## src/rtl/cmp_serial.sv

```systemverilog
// cmp_serial: bit-serial five-flag comparator (eq/sg/ug/mg/xg).
// Operands arrive LSB first, one bit pair per accepted cycle. After LEN bits
// the flags are held on a valid/ready result port until consumed.
// Optional feature: define CMP_SERIAL_CLR_EN to add a synchronous 'clr' abort.
module cmp_serial #(
  parameter int LEN = 16
) (
  input  logic clk,
  input  logic rst_n,
`ifdef CMP_SERIAL_CLR_EN
  input  logic clr,
`endif
  input  logic in_valid,
  output logic in_ready,
  input  logic a_bit,
  input  logic b_bit,
  output logic out_valid,
  input  logic out_ready,
  output logic eq,
  output logic sg,
  output logic ug,
  output logic mg,
  output logic xg
);

  localparam int CW = (LEN > 1) ? $clog2(LEN) : 1;
  localparam logic [CW-1:0] LAST = CW'(LEN - 1);

  typedef enum logic {
    ACC  = 1'b0,
    HOLD = 1'b1
  } state_t;

  state_t          state;
  state_t          state_next;
  logic [CW-1:0]   cnt;
  logic            eq_acc;
  logic            gt_acc;
  logic            clr_i;
  logic            xfer;
  logic            last_bit;
  logic            d;
  logic            gt_fin;

`ifdef CMP_SERIAL_CLR_EN
  assign clr_i = clr;
`else
  assign clr_i = 1'b0;
`endif

  // A bit is taken only while accumulating; in_ready depends on state alone.
  assign xfer     = in_valid & (state == ACC);
  assign last_bit = (cnt == LAST);

  // Unsigned "A greater" decision once the MSB is folded in: a differing
  // higher bit overrides everything below it.
  assign d      = a_bit ^ b_bit;
  assign gt_fin = d ? a_bit : gt_acc;

  // State register.
  always_ff @(posedge clk or negedge rst_n) begin
    if (!rst_n) begin
      state <= ACC;
    end else begin
      state <= state_next;
    end
  end

  // Next-state and handshake outputs; clr wins over any transfer or handshake.
  always_comb begin
    state_next = state;
    in_ready   = 1'b0;
    out_valid  = 1'b0;
    case (state)
      ACC: begin
        in_ready = 1'b1;
        if (in_valid && last_bit) begin
          state_next = HOLD;
        end
      end
      HOLD: begin
        out_valid = 1'b1;
        if (out_ready) begin
          state_next = ACC;
        end
      end
      default: state_next = ACC;
    endcase
    if (clr_i) begin
      state_next = ACC;
    end
  end

  // Bit accumulation and result flag capture on the MSB transfer.
  always_ff @(posedge clk or negedge rst_n) begin
    if (!rst_n) begin
      cnt    <= '0;
      eq_acc <= 1'b1;
      gt_acc <= 1'b0;
      eq     <= 1'b0;
      sg     <= 1'b0;
      ug     <= 1'b0;
      mg     <= 1'b0;
      xg     <= 1'b0;
    end else if (clr_i) begin
      cnt    <= '0;
      eq_acc <= 1'b1;
      gt_acc <= 1'b0;
    end else if (xfer) begin
      if (last_bit) begin
        ug     <= gt_fin;
        sg     <= d ? b_bit : gt_acc;
        mg     <= ~a_bit & gt_fin;
        xg     <= b_bit | gt_fin;
        eq     <= eq_acc & ~d;
        cnt    <= '0;
        eq_acc <= 1'b1;
        gt_acc <= 1'b0;
      end else begin
        eq_acc <= eq_acc & ~d;
        gt_acc <= gt_fin;
        cnt    <= cnt + 1'b1;
      end
    end
  end

endmodule
```

## config.mk

```make
export PLATFORM = asap7
export DESIGN_NAME = cmp_serial
export DESIGN_NICKNAME = d
export VERILOG_FILES = /design/src/rtl/cmp_serial.sv
export SDC_FILE = /design/constraint.sdc
export NUM_CORES = 1
export LEC_CHECK = 0
export CAP_MARGIN = 10
export CORE_MARGIN = 0.5
export CORE_UTILIZATION = 50
export CORNER = WC
export DETAILED_ROUTE_END_ITERATION = 12
export DONT_BUFFER_PORTS = 1
export PLACE_DENSITY = 0.68
export SYNTH_ARGS = -nofsm -noshare
export SYNTH_HDL_FRONTEND = slang
export SYNTH_SLANG_ARGS = --single-unit
```

## constraint.sdc

```tcl
# times in ps, capacitances in fF
create_clock -name clk -period 490 [get_ports clk]
set_input_delay 0 -clock clk [delete_from_list [all_inputs] [get_ports clk]]
set_output_delay 0 -clock clk [all_outputs]
set_load 1 [all_outputs]
```

Yosys cells after proc, flatten, opt, wreduce, memory -nomap -nowiden
Cells that the tools add are included.

Add/subtract/negate cells: 1. Eq/ne operators: 1. Multiplexer cells: 10. Bitwise gates (word level): 8. Reductions and logical operators: 2.

Operators with widths (number): 1-bit 2-to-1 mux (8); 4-bit by 1-bit adder with 4-bit output, second input constant (1); 4-bit == test, second input constant (1); 4-bit 2-to-1 mux (1); 1-bit AND (3); 1-bit NOT (3); 1-bit case mux with 2 select lines (1); 2-bit AND reduction (1); 1-bit logical AND (1); 1-bit bitwise OR (1); 1-bit XOR (1).

Register bits after elaboration: 12. Output and inout port bits: 7. Logic and storage cells: 31.

Longest topological paths before layout
Gate-level depths: netlist (run 1).

Word-level depth: 4. Mapped depth: 4. Mapped depth without buffers: 3.

Least setup slack after synthesis (run 1)
Ideal clock, no wire load.

Kind: register to register. Start point: register state. End point: register gt_acc. Library setup time: 34.0 ps. Arrival time: 293.1 ps. Required time: 456.0 ps. Setup slack: 163.0 ps. Cell stages (with the launch flop): 5. Path buffers: 1. Period minus slack after synthesis: 327.0 ps. Cell sequence: DFFASRHQNx1 NAND2x1 BUFx2 OR2x6 OA21x2.

Word-level cells in the longest chain between the ends: 2.

RTL lines: start: declaration (RTL line 34) `state_t state;`; start signal: assignment (RTL line 65) `state <= state_next;`; 1-bit NOT; 1-bit AND (RTL line 52) `assign xfer = in_valid & (state == ACC);`; end signal: assignment (RTL line 121) `gt_acc <= gt_fin;`; end: declaration (RTL line 38) `logic gt_acc;`.

Every way passes these cells. A chain may end at the register's enable or synchronous reset.

Worst setup path in the final report (run 1)
Start point: register state. End point: register sg.

Word-level cells in the longest chain between the ends: 3.

RTL lines: 1-bit NOT; 1-bit AND (RTL line 52); 2-bit AND reduction (no line); end signal: assignment (RTL line 112) `sg <= d ? b_bit : gt_acc;`; end: declaration (RTL line 20) `output logic sg,`.

Every way passes these cells.

==> results of run 1 <==
[cell families (layout without fill, tap and decap cells)]
group	Yosys count	after routing	share of synthesized area, %
AOI/OAI and AO/OA	14	14	16.91
buffers and inverters	10	28	5.583
and+or+nand+nor	14	14	15.60
adders and majority gates	2	2	2.956
other	1	12	0.4926
DFF	12	12	51.23
xor gates and xnor gates	4	4	7.225
[metal layers]
metal	track usage [%]	vias to the layer above	wire (µm)
M1	-	233	-
M2	13.81	336	46
M3	12.48	37	70
M4	2.660	6	16
M5	4.052	0	3
M6	0	0	0
M7	0	-	0
[stage by stage]
stage | std cells | hold WS (ps)
finish | 116 | 5.051
global route | 116 | 6.533
CTS | 114 | 0.5539
detailed placement | 96 | -41.71
global placement | 96 | -41.65
floorplan | 68 | -42.84
[synthesized netlist by cell type]
library cell,count,area share (%)
AND2x2,1,0.99
AND3x1,2,2.0
AO21x1,1,0.99
AOI21x1,1,1.3
BUFx2,2,1.6
DFFASRHQNx1,12,51
INVx1,8,3.9
MAJx2,2,3.0
NAND2x1,1,0.99
NOR2x1,2,2.0
OA21x2,7,8.0
OAI21x1,5,6.6
OR2x2,1,0.99
OR2x6,1,2.0
OR3x1,3,3.0
OR4x1,1,1.1
OR4x2,2,2.6
TIEHIx1,1,0.49
XOR2x2,4,7.2
[state kept, by name (all words and copies together) (netlist names)]
register	cells
gt_acc	1
ug	1
state	1
mg	1
sg	1
cnt	4
xg	1
eq	1
eq_acc	1
[final timing paths]
check,start,endpoint
worst max-delay path,state,sg
worst min-delay path,in_valid,cnt[0]
worst max register to register,state,sg
worst min register to register,mg,mg
max in group asynchronous,rst_n,eq_acc
min in group asynchronous,rst_n,ug
[final cells by class]
class / count / area, µm²
fill: 100 / 5.293
sequential: 12 / 4.549
multi-input combinational: 34 / 3.791
timing repair buffer: 17 / 1.239
tap: 30 / 0.8748
tie: 12 / 0.5249
inverter: 8 / 0.3499
clock buffer: 3 / 0.2187
[worst max-delay path, stage by stage (launching register included)]
cell         delay [ps]
DFFASRHQNx1         131
NAND2x1             102
NOR2x1               72
AOI21x1              24
BUFx2                31
[where the power goes]
part,internal (µW),switching [µW]
Clock,4.91,6.90
Combinational,23.6,16.5
Sequential,38.3,9.61
Total,66.8,33.0
[what timing repair did]
item,CTS,global route
setup buffers,0,0
hold buffers,15,2
endpoints found under the hold margin,19,1
==> flow_metrics.py, run 1 <==
metrics = {
    "worst_hold_path": {
        "holdPathStages": 2,
        "hold_class": "primary input to flop",
    },
    "synthesis": {
        "syn-mean-instance-area_um2": 0.1558,
        "syn_area_um2": 8.879,
        "yosysSeqAreaShare_pct": 51.23,
        "synth_cell_type_count": 19,
        "yosysWarnings": 1,
        "ys_ff_latch": 12,
        "synth_cells": 57,
    },
    "global_route": {
        "grt_pass1_wl_um": 222,
        "grt_max_degree": 13,
        "grt_pass1_vias": 565,
        "grt_overflow_total": 0,
        "grt_util_all_layers_pct": 6.650,
    },
    "clock_tree": {
        "ctsResizeCount": 0,
        "cts-buffers-inserted": 3,
        "cts_buffer_depth": 2,
        "clk_pin_slew_ps": 31,
        "clkLatencyLatePin_ps": 59,
        "root_buffer": "BUFx2",
        "htreeDepth": 1,
        "numClockSinks": 12,
        "cts_tree": "done",
    },
    "timing": {
        "layout_setup_ws_ps": 102.5,
        "setup-tns-final_ps": 0,
        "fmax_ghz": 2.581,
        "finalSetupViolations": 0,
        "fin_crit_ps": 387.5,
        "rsz0062_at_grt": "false",
        "relSlewSlack_pct": 51.21,
        "hold_viol": 0,
        "period_share_pct": 79.08,
        "finalClockSkew_ps": 4.892,
        "worst_pin_slew_ps": 156.1,
        "drv_slew": 0,
    },
    "floorplan": {
        "num_rows": 15,
        "die_h_um": 5.214,
        "io_pins": 13,
        "core-area_um2": 16.84,
        "die_w_um": 5.214,
        "die-area_um2": 27.19,
        "start_util_pct": 52.73,
    },
    "outcome": {
        "status": "complete, no violations",
    },
    "detailed_routing": {
        "wl_per_cell_um": 1.172,
        "ant_nets": 0,
        "vias_per_cell": 5.276,
        "vias": 612,
        "dr.pass1.iters": 3,
        "drtIter0Drc": 5,
        "drc_errors": 0,
        "wirelength_um": 136,
    },
    "worst_setup_path": {
        "end_kind": "flop",
        "r2r_cells": 4,
        "r2r_slack_ps": 103,
        "worst-path-max-fanout": 12,
        "worst_ep_required_time_ps": 522,
        "critPathArrivalTime_ps": 420,
        "startpoint_type": "flop",
        "critical_path_class": "flop to flop",
    },
    "cells_and_area": {
        "nNetsFinal": 94,
        "fin_util_pct": 68.57,
        "diodes": 0,
        "layout_common_cells": "BUFx2, DFFASRHQNx1, TIEHIx1, INVx1, OA21x2",
        "mostFrequentLayoutCell": "BUFx2",
        "drive_above_1_share_pct": 44.19,
        "fin_area_um2": 11.55,
        "area_growth_pct": 30.05,
    },
    "pwr": {
        "power.density_mw_per_mm2": 8646,
        "ir_worst_vdd_mv": 2.791,
        "p_leak_uw": 0.1027,
        "power_uw": 99.84,
    },
    "place": {
        "portBuffers": 0,
        "dp_hpwl_um": 89.30,
        "gp_congestion": 0.5330,
        "post_dp_cell_area_um2": 10.09,
        "pre_cts_ws_ps": 129.7,
    },
    "run": {
        "cap_violations": 0,
    },
}
Power figures use the tool's default switching activity.
==> run 2: changes to the inputs <==
==> constraint.sdc (replaced) <==
# times in ps, capacitances in fF
create_clock -name clk -period 370 [get_ports clk]
set_input_delay 0 -clock clk [delete_from_list [all_inputs] [get_ports clk]]
set_output_delay 0 -clock clk [all_outputs]
set_load 1 [all_outputs]
==> flow_metrics.py, run 2 (synthesized netlist as in run 1, its figures left out) <==
metrics = {
    "timing": {
        "hold_viol": 0,
        "relSlewSlack_pct": 50.94,
        "setup-tns-final_ps": 0,
        "drv_slew": 0,
        "worst_pin_slew_ps": 157.0,
        "finalClockSkew_ps": 4.515,
        "fin_crit_ps": 344.7,
        "period_share_pct": 93.17,
        "rsz0062_at_grt": "false",
        "finalSetupViolations": 0,
        "fmax_ghz": 2.901,
        "timing.hold.ws_ps": 3.912,
    },
    "cells_and_area": {
        "drive_above_1_share_pct": 44.83,
        "diodes": 0,
        "nNetsFinal": 94,
        "regMostFlops": "cnt",
        "register_area_um2": 4.549,
        "largest_register_ffs": 4,
        "mostFrequentLayoutCell": "BUFx2",
        "multiInputGateArea_um2": 3.791,
        "layoutNonFillerInstCount": 117,
        "layout_common_cells": "BUFx2, DFFASRHQNx1, TIEHIx1, INVx1, OA21x2",
        "fillers": 94,
        "area_growth_pct": 32.02,
    },
    "detailed_routing": {
        "wl_m4_um": 13,
        "vias_per_cell": 5.171,
        "wirelength_um": 133,
        "drtIter0Drc": 3,
        "wl_per_cell_um": 1.137,
        "dr.pass1.iters": 2,
        "m2_length_um": 51,
        "drc_errors": 0,
        "wl_m3_um": 63,
        "ant_nets": 0,
        "vias": 605,
    },
    "floorplan": {
        "core-area_um2": 16.84,
        "start_util_pct": 52.73,
        "io_pins": 13,
        "die_w_um": 5.214,
        "die-area_um2": 27.19,
        "num_rows": 15,
        "die_h_um": 5.214,
    },
    "run": {
        "cap_violations": 0,
    },
    "clock_tree": {
        "root_buffer": "BUFx2",
        "cts_tree": "done",
        "numClockSinks": 12,
        "cts-buffers-inserted": 3,
        "clkLatencyLatePin_ps": 60,
        "htreeDepth": 1,
        "cts_buffer_depth": 2,
        "clk_pin_slew_ps": 35,
    },
    "worst_hold_path": {
        "hold_start": "in_valid",
        "holdPathStages": 4,
        "whs_endpoint": "eq_acc",
        "hold_class": "primary input to flop",
    },
    "worst_setup_path": {
        "critical_path_class": "flop to flop",
        "r2r_slack_ps": 25,
        "critPathArrivalTime_ps": 378,
        "worst-path-max-fanout": 12,
        "end_kind": "flop",
        "r2r_end": "sg",
        "reg2reg_from": "state",
        "startpoint_type": "flop",
        "r2r_cells": 4,
        "worst_ep_required_time_ps": 403,
    },
    "pwr": {
        "p_leak_uw": 0.1060,
        "ir_worst_vdd_mv": 3.478,
        "power.density_mw_per_mm2": 12100,
        "power_uw": 141.8,
    },
    "place": {
        "dp_hpwl_um": 94.10,
        "gp_congestion": 0.5343,
        "dp.cells": 98,
        "portBuffers": 0,
    },
    "global_route": {
        "grt_util_all_layers_pct": 7.065,
        "grt_max_degree": 13,
        "grt_overflow_total": 0,
        "grt_pass1_wl_um": 233,
        "grt_pass1_vias": 581,
    },
    "outcome": {
        "status": "complete, no violations",
    },
}
## run 2: cell types whose count changed in the layout (fill, tap and decap cells not counted)
| cell | change |
|---|---|
| BUFx8 | +1 |
## run 2: timing repair
| action | CTS | global route |
|---|---|---|
| hold buffers | 15 | 0 |
| resized for setup | 0 | 0 |
| hold endpoints to repair | 19 | 0 |
| setup buffers | 0 | 0 |
## run 2: power breakdown
| group | internal, µW | leakage, µW | switching, µW | total, µW |
|---|---|---|---|---|
| registers | 50.7 | 0.0293 | 9.93 | 60.6 |
| logic | 32.5 | 0.0705 | 25.1 | 57.7 |
| clock network | 13.5 | 0.00613 | 9.93 | 23.5 |
| total | 96.7 | 0.106 | 45.0 | 142 |
## run 2: metrics by stage
step                util [%]  setup WS [ps]  cell area [µm²]
floorplan                  -          42.96            9.360
global placement       60.78          53.31            10.24
detailed placement     60.78          47.76            10.24
CTS                    69.61          25.75            11.72
global route           69.61          10.42            11.72
finish                 69.61          25.28            11.72
## run 2: how the worst max path moves through the flow
stage | startpoint | end | slack, ps | cells past startpoint
global placement | cnt[1] | xg | 53 | 3
finish | state | sg | 25 | 4
floorplan | state | gt_acc | 43 | 4
global route | state | sg | 10 | 4
CTS | state | sg | 26 | 4
detailed placement | cnt[1] | xg | 48 | 3
## run 2: cell type report
| class | count | area share (%) |
|---|---|---|
| flip-flops and latches | 12 | 38.81 |
| well taps | 30 | 7.463 |
| multi-input cells | 34 | 32.34 |
| repair buffers | 17 | 10.57 |
| clock buffers | 4 | 3.358 |
| inverters | 8 | 2.985 |
| tie cells | 12 | 4.478 |
## run 2: metal layers
layer	global-route usage, %	vias up	part of all wire [%]
M1	-	234	-
M2	15.12	328	38
M3	12.61	34	47
M4	4.069	9	9.8
M5	3.404	0	3.8
M6	0	0	0
M7	0	-	0
## run 2: critical path: stages (launching register included)
cell and delay, ps:
DFFASRHQNx1 103, NAND2x1 88, NOR2x1 71, AOI21x1 24
BUFx2 30
